`src/rtl/alt_vipitc131_is2vid_sync_apply.sv`:
```
// Output-side genlock actuator for the IS2Vid clocked video output.
// Owns the CVO frame timing counters and applies phase corrections from the
// sync-compare block at the frame boundary: a "remove" correction jumps the
// counters forward, a "repeat" correction stalls at the boundary for a
// programmed number of samples before starting the next frame.
//
// Handshake note: there is no valid/ready pair here. Correction requests are
// level inputs that are sampled only on the enabled frame_end cycle; enable
// qualifies every advance, and all outputs are registered.
module alt_vipitc131_is2vid_sync_apply #(
    parameter int GUARD_FRAMES = 2
) (
    input  logic        clk,
    input  logic        rst,
    input  logic        enable,
    input  logic        restart_count,
    input  logic [13:0] h_total_minus_one,
    input  logic [12:0] v_total_minus_one,
    input  logic        sync_lines,
    input  logic        sync_samples,
    input  logic        remove_repeatn,
    input  logic [12:0] sync_compare_h_reset,
    input  logic [12:0] sync_compare_v_reset,
    input  logic        genlocked,
    output logic [13:0] h_count,
    output logic [12:0] v_count,
    output logic        sof_cvo,
    output logic        sof_cvo_locked,
    output logic        repeating,
    output logic        correction_applied,
    output logic        genlocked_out
);

    typedef enum logic {
        RUN    = 1'b0,
        REPEAT = 1'b1
    } state_t;

    state_t      state, state_n;

    // Repeat progress counters and the latched repeat target.
    logic [13:0] rh, rh_n;
    logic [12:0] rv, rv_n;
    logic [13:0] rep_h, rep_h_n;
    logic [12:0] rep_v, rep_v_n;
    logic [3:0]  guard, guard_n;

    logic [13:0] h_n;
    logic [12:0] v_n;
    logic        sof_n;
    logic        corr_n;
    logic        locked_n;
    logic        repeating_n;
    logic        gl_n;

    // Correction decode, meaningful on the frame_end cycle only.
    logic        at_frame_end;
    logic [12:0] eff_v;
    logic [12:0] eff_h;
    logic [13:0] eff_h_ext;
    logic [13:0] clamp_h;
    logic [12:0] clamp_v;
    logic        corr_pending;
    logic        rep_last;

    // Offset selection, clamping and end-of-frame / end-of-repeat detection.
    always_comb begin
        at_frame_end = (h_count == h_total_minus_one) && (v_count == v_total_minus_one);
        eff_v        = sync_lines ? sync_compare_v_reset : 13'd0;
        eff_h        = (sync_lines | sync_samples) ? sync_compare_h_reset : 13'd0;
        eff_h_ext    = {1'b0, eff_h};
        clamp_h      = (eff_h_ext > h_total_minus_one) ? h_total_minus_one : eff_h_ext;
        clamp_v      = (eff_v > v_total_minus_one) ? v_total_minus_one : eff_v;
        corr_pending = (guard == 4'd0) && ((eff_v != 13'd0) || (eff_h != 13'd0));
        rep_last     = (rv == rep_v) && (rh == rep_h);
    end

    // Next-state and next-output logic for the RUN/REPEAT machine.
    always_comb begin
        state_n  = state;
        h_n      = h_count;
        v_n      = v_count;
        rh_n     = rh;
        rv_n     = rv;
        rep_h_n  = rep_h;
        rep_v_n  = rep_v;
        guard_n  = guard;
        sof_n    = 1'b0;
        corr_n   = 1'b0;
        gl_n     = genlocked_out;

        if (restart_count) begin
            state_n = RUN;
            h_n     = 14'd0;
            v_n     = 13'd0;
            rh_n    = 14'd0;
            rv_n    = 13'd0;
            rep_h_n = 14'd0;
            rep_v_n = 13'd0;
            guard_n = 4'd0;
            gl_n    = 1'b0;
        end else if (enable) begin
            case (state)
                RUN: begin
                    if (at_frame_end) begin
                        if (corr_pending) begin
                            guard_n = 4'(GUARD_FRAMES);
                            corr_n  = 1'b1;
                            gl_n    = 1'b0;
                            if (remove_repeatn) begin
                                // Jump ahead: the new frame starts part-way in.
                                h_n   = clamp_h;
                                v_n   = clamp_v;
                                sof_n = 1'b1;
                            end else begin
                                // Stall: counters hold at the frame_end position.
                                rep_h_n = clamp_h;
                                rep_v_n = eff_v;
                                rh_n    = 14'd0;
                                rv_n    = 13'd0;
                                state_n = REPEAT;
                            end
                        end else begin
                            h_n   = 14'd0;
                            v_n   = 13'd0;
                            sof_n = 1'b1;
                            gl_n  = genlocked;
                            if (guard != 4'd0) begin
                                guard_n = guard - 4'd1;
                            end
                        end
                    end else if (h_count == h_total_minus_one) begin
                        h_n = 14'd0;
                        v_n = v_count + 13'd1;
                    end else begin
                        h_n = h_count + 14'd1;
                    end
                end
                REPEAT: begin
                    if (rep_last) begin
                        h_n     = 14'd0;
                        v_n     = 13'd0;
                        sof_n   = 1'b1;
                        state_n = RUN;
                    end else if (rh == h_total_minus_one) begin
                        rh_n = 14'd0;
                        rv_n = rv + 13'd1;
                    end else begin
                        rh_n = rh + 14'd1;
                    end
                end
                default: state_n = RUN;
            endcase
        end

        locked_n    = restart_count ? 1'b0 : (sof_cvo_locked | sof_n);
        repeating_n = (state_n == REPEAT);
    end

    // State, counters and registered outputs.
    always_ff @(posedge clk or posedge rst) begin
        if (rst) begin
            state              <= RUN;
            h_count            <= 14'd0;
            v_count            <= 13'd0;
            rh                 <= 14'd0;
            rv                 <= 13'd0;
            rep_h              <= 14'd0;
            rep_v              <= 13'd0;
            guard              <= 4'd0;
            sof_cvo            <= 1'b0;
            sof_cvo_locked     <= 1'b0;
            repeating          <= 1'b0;
            correction_applied <= 1'b0;
            genlocked_out      <= 1'b0;
        end else begin
            state              <= state_n;
            h_count            <= h_n;
            v_count            <= v_n;
            rh                 <= rh_n;
            rv                 <= rv_n;
            rep_h              <= rep_h_n;
            rep_v              <= rep_v_n;
            guard              <= guard_n;
            sof_cvo            <= sof_n;
            sof_cvo_locked     <= locked_n;
            repeating          <= repeating_n;
            correction_applied <= corr_n;
            genlocked_out      <= gl_n;
        end
    end

endmodule

```
`config.mk`:
```
export PLATFORM = asap7
export DESIGN_NAME = alt_vipitc131_is2vid_sync_apply
export DESIGN_NICKNAME = d
export VERILOG_FILES = /design/src/rtl/alt_vipitc131_is2vid_sync_apply.sv
export SDC_FILE = /design/constraint.sdc
export NUM_CORES = 1
export LEC_CHECK = 0
export BUFFER_PORTS_ARGS = -buffer_cell BUFx2_ASAP7_75t_R
export CAP_MARGIN = 10
export CORE_MARGIN = 1
export CORE_UTILIZATION = 40
export CORNER = TC
export DETAILED_ROUTE_END_ITERATION = 10
export PLACE_DENSITY_LB_ADDON = 0.2
export RECOVER_POWER = 25
export SKIP_LAST_GASP = 1
export SYNTH_ARGS = -nofsm -noshare
export SYNTH_HDL_FRONTEND = slang
export SYNTH_SLANG_ARGS = --single-unit
```
`constraint.sdc`:
```
# times in ps, capacitances in fF
create_clock -name clk -period 435 [get_ports clk]
set_clock_uncertainty 20 [all_clocks]
set_input_delay 43.5 -clock clk [delete_from_list [all_inputs] [get_ports clk]]
set_output_delay 43.5 -clock clk [all_outputs]
set_load 5 [all_outputs]
```
==> flow_summary.yaml, run 1 <==
floorplanning:
  core_area_um2: 283
  ios: 93
  dieArea_um2: 359
  die_h_um: 18.9
  start_util_pct: 40.6
  rows: 62
  die_x_um: 18.9
timing:
  finalHoldViolCount: 0
  period_share_pct: 98.1
  slew_violations: 58
  worst_slack_ps: 8.06
  slew_headroom_pct: -69.4
  fmax_mhz: 2340
  rsz0062_at_grt: "false"
  finalSetupViolCount: 0
  min_period_ps: 427
  worst_pin_slew_ps: 542
  setup-tns-final_ps: 0
logic_synthesis:
  async_reset_ff_share_pct: 100
  yosysWarnings: 1
  synth_xor_area_share_pct: 9.16
  ys_ff_latch: 89
  synth_comb_area_leader: "compound AO/OA/AOI/OAI gates"
  yosysSeqAreaShare_pct: 29.4
  syn_inst: 879
  yosys.area_share.simple_pct: 23.8
  synth_flop_cell: "DFFASRHQNx1"
  syn_avg_cell_area_um2: 0.131
  synthesis.area_um2: 115
  synth_fa_ha_area_share_pct: 0.343
  synth.distinct_cells: 43
  synth-compound-area-share_pct: 28.9
grt:
  grt_pass1_wl_mm: 4.47
  track_usage_pct: 9.92
  grt_max_degree: 58
  grt_pass1_vias: 8158
  grt.overflow.total: 0
clocking:
  clockBufferDepth: 2
  clock-sinks: 89
  htree_levels: 3
  clkSlewWorstSetupHoldPaths_ps: 33
  clock_latency_ps: 70
  cts_buffers: 9
  cts_tree: "done"
  root_buffer: "BUFx4"
finish:
  n_antenna_cell: 0
  nets: 1171
  nFillCells: 1553
  final_cell_mix: "115 x INVx1, 108 x BUFx2, 89 x DFFASRHQNx1, 89 x TIEHIx1, 76 x AO21x1"
  area_delta_synth_final_pct: 17.3
  final_common_cell: "INVx1"
  final_layout_size_suffix_gt1_share_pct: 37.0
routing:
  drc: 0
  drt-initial-drc-count: 215
  drtPass1Iterations: 4
  vias_per_cell: 7.48
  detail-route-antenna-nets: 0
  routedWlPerCell_um: 2.42
  vias: 9263
  routed_wl_mm: 3.00
place:
  io_buffer_count: 92
  preCtsSetupSlack_ps: 7.28
  hpwl_mm: 2.39
  gp_congestion: 0.582
worst_hold_path:
  worstHoldEndpoint: "genlocked_out$_DFFE_PP0P_"
  hp-start: "genlocked"
  hold_class: "in2reg"
  holdPathStages: 4
critical_path:
  regToRegEndpoint: "h_count[10]$_DFFE_PP0P_"
  cp.arrival_ps: 470
  critPathMaxFanout: 22
  path_class: "reg2reg"
  slowest_stage: "DFFASRHQNx1"
  cp-start-kind: "flip-flop"
  required_ps: 478
  crit_chain: "XOR2x2 > OR4x1 > OR4x1 > OR4x1 > AO21x1 > AO21x1 > BUFx6f > AO32x1 > AO21x1"
  rrSetupSlack_ps: 8
  r2r_cells: 9
  max_stage_delay_ps: 85
  reg2reg_from: "rv[1]$_DFFE_PP0P_"
  end_kind: "flip-flop"
job:
  cap_violations: 1
pwr:
  ir_drop_uv: 1740
  p_leak_nw: 103
  p_per_area_nw_per_um2: 4440
run_status:
  violations: "capacitance limit, slew limit"
  status: "complete, but fails checks"
sequential cells by signal, summed over array words and instances, names as in the netlist:
register / count
h_count: 14
sof_cvo_locked: 1
v_count: 13
rep_h: 13
genlocked_out: 1
rv: 13
rep_v: 13
state: 1
correction_applied: 1
rh: 14
guard: 4
sof_cvo: 1
through the flow:
stage | power, mW | utilization, % | area (µm²) | hold slack, ps | cells
4_1_cts | 0.598 | 47.5 | 134 | 0.986 | 1236
3_5_place_dp | 0.450 | 46.5 | 131 | 36.7 | 1206
2_1_floorplan | 0.390 | - | 119 | 25.1 | 967
6_report | 0.598 | 47.6 | 135 | 4.37 | 1238
3_3_place_gp | 0.449 | 46.5 | 131 | 37.7 | 1206
5_1_grt | 0.619 | 47.6 | 135 | 1.88 | 1238
how the worst max path moves through the flow:
stage / startpoint / end / slack, ps / cells past startpoint
6_report: rv[1]$_DFFE_PP0P_ / h_count[10]$_DFFE_PP0P_ / 8 / 9
5_1_grt: h_count[2]$_DFFE_PP0P_ / rh[13]$_DFFE_PP0P_ / 4 / 8
4_1_cts: v_count[1]$_DFFE_PP0P_ / rh[4]$_DFFE_PP0P_ / 5 / 8
3_5_place_dp: sync_samples / h_count[7]$_DFFE_PP0P_ / 7 / 10
3_3_place_gp: sync_samples / rh[4]$_DFFE_PP0P_ / 11 / 9
2_1_floorplan: v_count[0]$_DFFE_PP0P_ / rh[13]$_DFFE_PP0P_ / 4 / 10
what timing repair did:
action | CTS | global route
setup buffers | 0 | 2
resized for setup | 0 | 2
endpoints found under the hold margin | 41 | 0
setup endpoints to repair | 0 | 5
hold buffers | 15 | 0
layout make-up:
cell class	count	area, µm²	area share (%)
Multi-Input combinational cell	620	71.5	53.1
Sequential cell	89	33.7	25.1
Timing Repair Buffer	186	14.9	11.1
Inverter	115	5.03	3.74
Tie cell	89	3.89	2.89
Tap cell	124	3.62	2.69
Clock buffer	11	1.20	0.888
Clock inverter	4	0.656	0.488
worst max-delay path, delay by kind of cell (launching register included):
family          cells  cell delay (ps)
buf+inv             1               27
compound gates      4              121
flops               1               85
simple gates        3              118
xor+xnor            1               39
logic make-up (layout without fill, tap and decap cells):
| family | count (synthesis) | in the layout |
|---|---|---|
| flops | 89 | 89 |
| other cells | 1 | 89 |
| xor+xnor | 65 | 65 |
| fa+ha+maj | 3 | 3 |
| simple gates | 282 | 282 |
| compound gates | 270 | 270 |
| buf+inv | 169 | 316 |
power by group:
part / internal, mW / switching [mW]
Combinational: 0.122 / 0.144
Sequential: 0.168 / 0.0156
Clock: 0.0557 / 0.0929
Total: 0.345 / 0.252
cells in the mapped netlist, types with 21 or more instances:
cell         count  area (µm²)
INVx1          115        5.03
DFFASRHQNx1     89        33.7
AO21x1          76        6.65
AND3x1          57        4.99
XOR2x2          45        7.22
AND2x2          43        3.76
BUFx2           36        2.62
OAI21x1         34        3.97
OA211x2         30        3.50
OR3x1           29        2.54
NAND2x1         28        2.45
OR2x2           28        2.45
AND4x1          24        2.45
OR4x1           23        2.35
OAI22x1         21        3.06
metal layers:
layer  routed length, µm  track usage (%)  part of all wire [%]
M7                     0                0                     0
M4                   275             2.54                   9.2
M3                  1490             20.4                    50
M5                    43             1.41                   1.4
M6                     0                0                     0
M2                  1180             23.8                    40
Power figures use the tool's default switching activity.
==> run 2: changes to the inputs <==
clock period = 550 ps   (was 435 ps; I/O delays follow)
==> run 2 against run 1 <==
Net effect: clock-buffer cell count is 1 lower; utilization shrank 2.4 points; power shrank 22%; critical path type unchanged; maximum frequency shrank 9.7%; the flow still finishes with violations (capacitance limit, slew limit).
==> flow_summary.yaml, run 2 (synthesis results as in run 1) <==
finish:
  area_delta_synth_final_pct: 11.4
  final_common_cell: "INVx1"
  fin_cells: 1160
  fin_area_um2: 128
  final_cell_mix: "115 x INVx1, 97 x BUFx2, 89 x DFFASRHQNx1, 89 x TIEHIx1, 76 x AO21x1"
  nets: 1092
  n_antenna_cell: 0
  postLayoutCoreUtil_pct: 45.2
  final_layout_size_suffix_gt1_share_pct: 32.0
  nFillCells: 1500
  top_regs: "h_count: 14 flops, rh: 14 flops"
clocking:
  root_buffer: "BUFx4"
  clock-sinks: 89
  postCtsSetupBuffers: 0
  clkSlewWorstSetupHoldPaths_ps: 30
  cts_tree: "done"
  cts_resized: 0
  htree_levels: 3
  clockBufferDepth: 2
  cts_buffers: 9
  postCtsHoldBufs: 4
  clock_latency_ps: 70
pwr:
  ir_drop_uv: 1320
  p_total_mw: 0.463
  p_per_area_nw_per_um2: 3630
  p_leak_nw: 91.2
routing:
  drt-initial-drc-count: 262
  drtPass1Iterations: 4
  vias: 9090
  routedWlPerCell_um: 2.54
  detail-route-antenna-nets: 0
  wl_m4_um: 274
  routedLengthm2_mm: 1.18
  wl_m3_mm: 1.45
  vias_per_cell: 7.84
  routed_wl_mm: 2.95
  drc: 0
floorplanning:
  start_util_pct: 40.6
  rows: 62
  ios: 93
  die_h_um: 18.9
  dieArea_um2: 359
  die_x_um: 18.9
  core_area_um2: 283
worst_hold_path:
  hp-start: "sync_compare_v_reset[4]"
  hold_class: "in2reg"
  worstHoldEndpoint: "rep_v[4]$_DFFE_PP0P_"
  holdPathStages: 3
timing:
  period_share_pct: 86.0
  whs_ps: 4.07
  slew_violations: 57
  finalHoldViolCount: 0
  slew_headroom_pct: -59.9
  worst_slack_ps: 77.3
  rsz0062_at_grt: "false"
  min_period_ps: 473
  worst_pin_slew_ps: 512
  setup-tns-final_ps: 0
  finalSetupViolCount: 0
  fmax_mhz: 2120
place:
  io_buffer_count: 92
  preCtsSetupSlack_ps: 71.2
  hpwl_mm: 2.28
  gp_congestion: 0.589
  place_area_um2: 126
  dp_cells: 1139
critical_path:
  rrSetupSlack_ps: 77
  crit_top_cell: "OR4x1"
  required_ps: 586
  cp-start-kind: "flip-flop"
  regToRegEndpoint: "rh[13]$_DFFE_PP0P_"
  slowest_stage: "DFFASRHQNx1"
  reg2reg_from: "rh[1]$_DFFE_PP0P_"
  crit_buf_inv: 0
  r2r_cells: 8
  cp_top_family: "simple AND/OR/NAND/NOR gates"
  crit_chain: "XOR2x2 > OR4x1 > OR4x1 > OR4x1 > OA31x2 > NAND3x2 > AND5x2 > AO21x2"
  max_stage_delay_ps: 90
  cp.arrival_ps: 508
  path_class: "reg2reg"
  end_kind: "flip-flop"
  critPathMaxFanout: 28
job:
  cap_violations: 1
grt:
  grt_pass1_vias: 8083
  track_usage_pct: 9.86
  grt.overflow.total: 0
  grt_pass1_wl_mm: 4.49
  grt_max_degree: 57
run_status:
  violations: "capacitance limit, slew limit"
  status: "complete, but fails checks"
-- run 2: cell count changes in the layout (fill, tap and decap cells not counted), moves of 2 or more --
cell    change
AND3x1      +2
BUFx2      -11
BUFx3      -68
AND3x2      -2
INVx5       +2
-- run 2: report_power, final --
part / switching, mW / total, mW / leakage (nW) / internal, mW
sequential: 0.0191 / 0.152 / 13.0 / 0.133
combinational: 0.105 / 0.190 / 76.1 / 0.0852
clock: 0.0777 / 0.122 / 2.12 / 0.0441
total: 0.201 / 0.463 / 91.2 / 0.262
-- run 2: worst max path at each step --
| stage | from | to | slack, ps | depth (start not counted) |
|---|---|---|---|---|
| after global placement | sync_lines | h_count[7]$_DFFE_PP0P_ | 75 | 10 |
| after global routing | rh[1]$_DFFE_PP0P_ | rv[12]$_DFFE_PP0P_ | 67 | 8 |
| after CTS | rh[1]$_DFFE_PP0P_ | rv[12]$_DFFE_PP0P_ | 80 | 8 |
| after detailed placement | sync_samples | h_count[7]$_DFFE_PP0P_ | 71 | 10 |
| final | rh[1]$_DFFE_PP0P_ | rh[13]$_DFFE_PP0P_ | 77 | 8 |
| after floorplan | v_count[0]$_DFFE_PP0P_ | rh[13]$_DFFE_PP0P_ | 119 | 10 |
-- run 2: cell type report --
| cell class | instances | area, µm² | share of cell area, % |
|---|---|---|---|
| Inverter | 115 | 5.03 | 3.94 |
| Timing Repair Buffer | 107 | 8.12 | 6.35 |
| Tap cell | 124 | 3.62 | 2.83 |
| Multi-Input combinational cell | 620 | 71.5 | 55.9 |
| Clock buffer | 10 | 1.12 | 0.878 |
| Sequential cell | 89 | 33.7 | 26.4 |
| Clock inverter | 6 | 0.816 | 0.639 |
| Tie cell | 89 | 3.89 | 3.05 |
-- run 2: routing by layer --
layer / GRT usage, % / part of all wire [%]
M3: 20.0 / 49
M5: 1.52 / 1.5
M6: 0 / 0
M2: 23.7 / 40
M7: 0 / 0
M4: 2.74 / 9.3
-- run 2: tightest hold or removal path: cells and delay by family --
kind	cells	cell delay, ps
buffers and inverters	1	21
AO/OA/AOI/OAI	1	17
AND/OR/NAND/NOR	1	17
==> run 3: changes to the inputs <==
PLACE_DENSITY_LB_ADDON = 0.15   (was 0.2)
==> run 3 against run 2 <==
Net effect: the flow still finishes with violations (capacitance limit, slew limit); via count decreased by 0.85%; die area unchanged; sequential share of layout area unchanged; wire length increased by 1.5%; maximum frequency decreased by 0.50%; clock-buffer cell count decreased by 1; combinational power about the same; sequential cell count unchanged; critical path type unchanged; critical endpoint is now rv[1]$_DFFE_PP0P_; largest power group unchanged.
==> flow_summary.yaml, run 3 (synthesis results as in run 1) <==
worst_hold_path:
  hold_class: "in2reg"
  worstHoldEndpoint: "rep_v[6]$_DFFE_PP0P_"
  holdPathStages: 3
  hp-start: "sync_compare_v_reset[6]"
critical_path:
  regToRegEndpoint: "rv[1]$_DFFE_PP0P_"
  rrSetupSlack_ps: 75
  required_ps: 583
  r2r_cells: 10
  max_stage_delay_ps: 85
  slowest_stage: "DFFASRHQNx1"
  cp-start-kind: "flip-flop"
  crit_chain: "XOR2x2 > AND5x2 > AND3x4 > AND4x1 > BUFx3 > OR2x2 > NAND3x2 > BUFx3 > OAI21x1 > OA211x2"
  end_kind: "flip-flop"
  reg2reg_from: "v_count[0]$_DFFE_PP0P_"
  cp.arrival_ps: 508
  critPathMaxFanout: 20
  crit_top_cell: "BUFx3"
  path_class: "reg2reg"
clocking:
  clkSlewWorstSetupHoldPaths_ps: 32
  root_buffer: "BUFx4"
  clock-sinks: 89
  clock_latency_ps: 71
  htree_levels: 3
  cts_tree: "done"
  cts_buffers: 9
  clockBufferDepth: 2
grt:
  grt.overflow.total: 0
  grt_pass1_vias: 7964
  track_usage_pct: 9.93
  grt_pass1_wl_mm: 4.48
  grt_max_degree: 71
routing:
  detail-route-antenna-nets: 0
  drt-initial-drc-count: 267
  drc: 0
  routedWlPerCell_um: 2.59
  routed_wl_mm: 3.00
  vias_per_cell: 7.79
  vias: 9013
  drtPass1Iterations: 4
floorplanning:
  die_x_um: 18.9
  core_area_um2: 283
  start_util_pct: 40.6
  die_h_um: 18.9
  rows: 62
  dieArea_um2: 359
  ios: 93
finish:
  final_common_cell: "INVx1"
  final_cell_mix: "115 x INVx1, 97 x BUFx2, 89 x DFFASRHQNx1, 89 x TIEHIx1, 76 x AO21x1"
  nets: 1090
  final_layout_size_suffix_gt1_share_pct: 31.8
  n_antenna_cell: 0
  top_regs: "h_count: 14 flops, rh: 14 flops"
  area_delta_synth_final_pct: 11.4
  fin_area_um2: 128
  nFillCells: 1601
timing:
  slew_headroom_pct: -102
  period_share_pct: 86.4
  worst_pin_slew_ps: 648
  min_period_ps: 475
  fmax_mhz: 2100
  rsz0062_at_grt: "false"
  whs_ps: 3.11
  finalHoldViolCount: 0
  setup-tns-final_ps: 0
  finalSetupViolCount: 0
  slew_violations: 71
pwr:
  p_per_area_nw_per_um2: 3580
  switchingPower_mw: 0.202
  p_total_mw: 0.458
  p_leak_nw: 90.7
  sequentialPowerShare_pct: 33.3
  ir_drop_uv: 1030
  p_clk_share_pct: 25.6
  swShare_pct: 44.2
  p_int_mw: 0.255
  power_frac_comb_pct: 41.1
place:
  gp_congestion: 0.592
  hpwl_mm: 2.31
  place_area_um2: 125
  io_buffer_count: 92
job:
  cap_violations: 1
run_status:
  violations: "capacitance limit, slew limit"
  status: "complete, but fails checks"
run 3: critical path, delay by kind of cell, from the launching register on:
family / cells / cell delay, ps
buffers and inverters: 2 / 70
flip-flops: 1 / 85
AO/OA/AOI/OAI: 2 / 43
XOR/XNOR: 1 / 47
AND/OR/NAND/NOR: 5 / 187
run 3: area by class of cell:
class,instances,area (µm²),share of cell area [%]
tie cells,89,3.89,3.05
flip-flops and latches,89,33.7,26.4
multi-input cells,620,71.5,55.9
clock buffers,9,0.919,0.719
well taps,124,3.62,2.83
inverters,115,5.03,3.94
repair buffers,105,7.83,6.13
clock inverters,6,1.31,1.03
run 3: how the worst max path moves through the flow:
stage	from	to	slack, ps	depth (start not counted)
floorplan	v_count[0]$_DFFE_PP0P_	rh[13]$_DFFE_PP0P_	119	10
global placement	sync_lines	rv[1]$_DFFE_PP0P_	71	11
detailed placement	sync_lines	h_count[7]$_DFFE_PP0P_	65	10
CTS	v_count[0]$_DFFE_PP0P_	rv[1]$_DFFE_PP0P_	77	10
global route	rh[1]$_DFFE_PP0P_	rv[1]$_DFFE_PP0P_	61	9
finish	v_count[0]$_DFFE_PP0P_	rv[1]$_DFFE_PP0P_	75	10
run 3: timing repair:
item                                   CTS  global route
resized for setup                        0             0
endpoints found under the hold margin    3             2
setup buffers                            0             0
hold buffers                             3             2
run 3: per-stage QoR:
step	setup slack [ps]	std cells	utilization [%]
3_3_place_gp	70.8	1137	44.3
6_report	74.9	1157	45.2
4_1_cts	77.0	1155	45.1
5_1_grt	61.4	1157	45.2
3_5_place_dp	65.3	1137	44.3
2_1_floorplan	119	967	-
run 3: routing by layer:
layer,track usage (%),vias up,routed length (µm)
M5,1.64,0,53
M4,2.22,56,226
M2,24.2,5174,1240
M1,-,3338,-
M6,0,0,0
M7,0,-,0
M3,20.2,445,1480
run 3: power groups by stage:
stage / registers, mW / logic [mW] / clock network [mW]
after global routing: 0.154 / 0.197 / 0.126
after detailed placement: 0.156 / 0.187 / 0
final: 0.152 / 0.188 / 0.117
after floorplan: 0.149 / 0.160 / 0
after CTS: 0.152 / 0.187 / 0.120
after global placement: 0.156 / 0.186 / 0
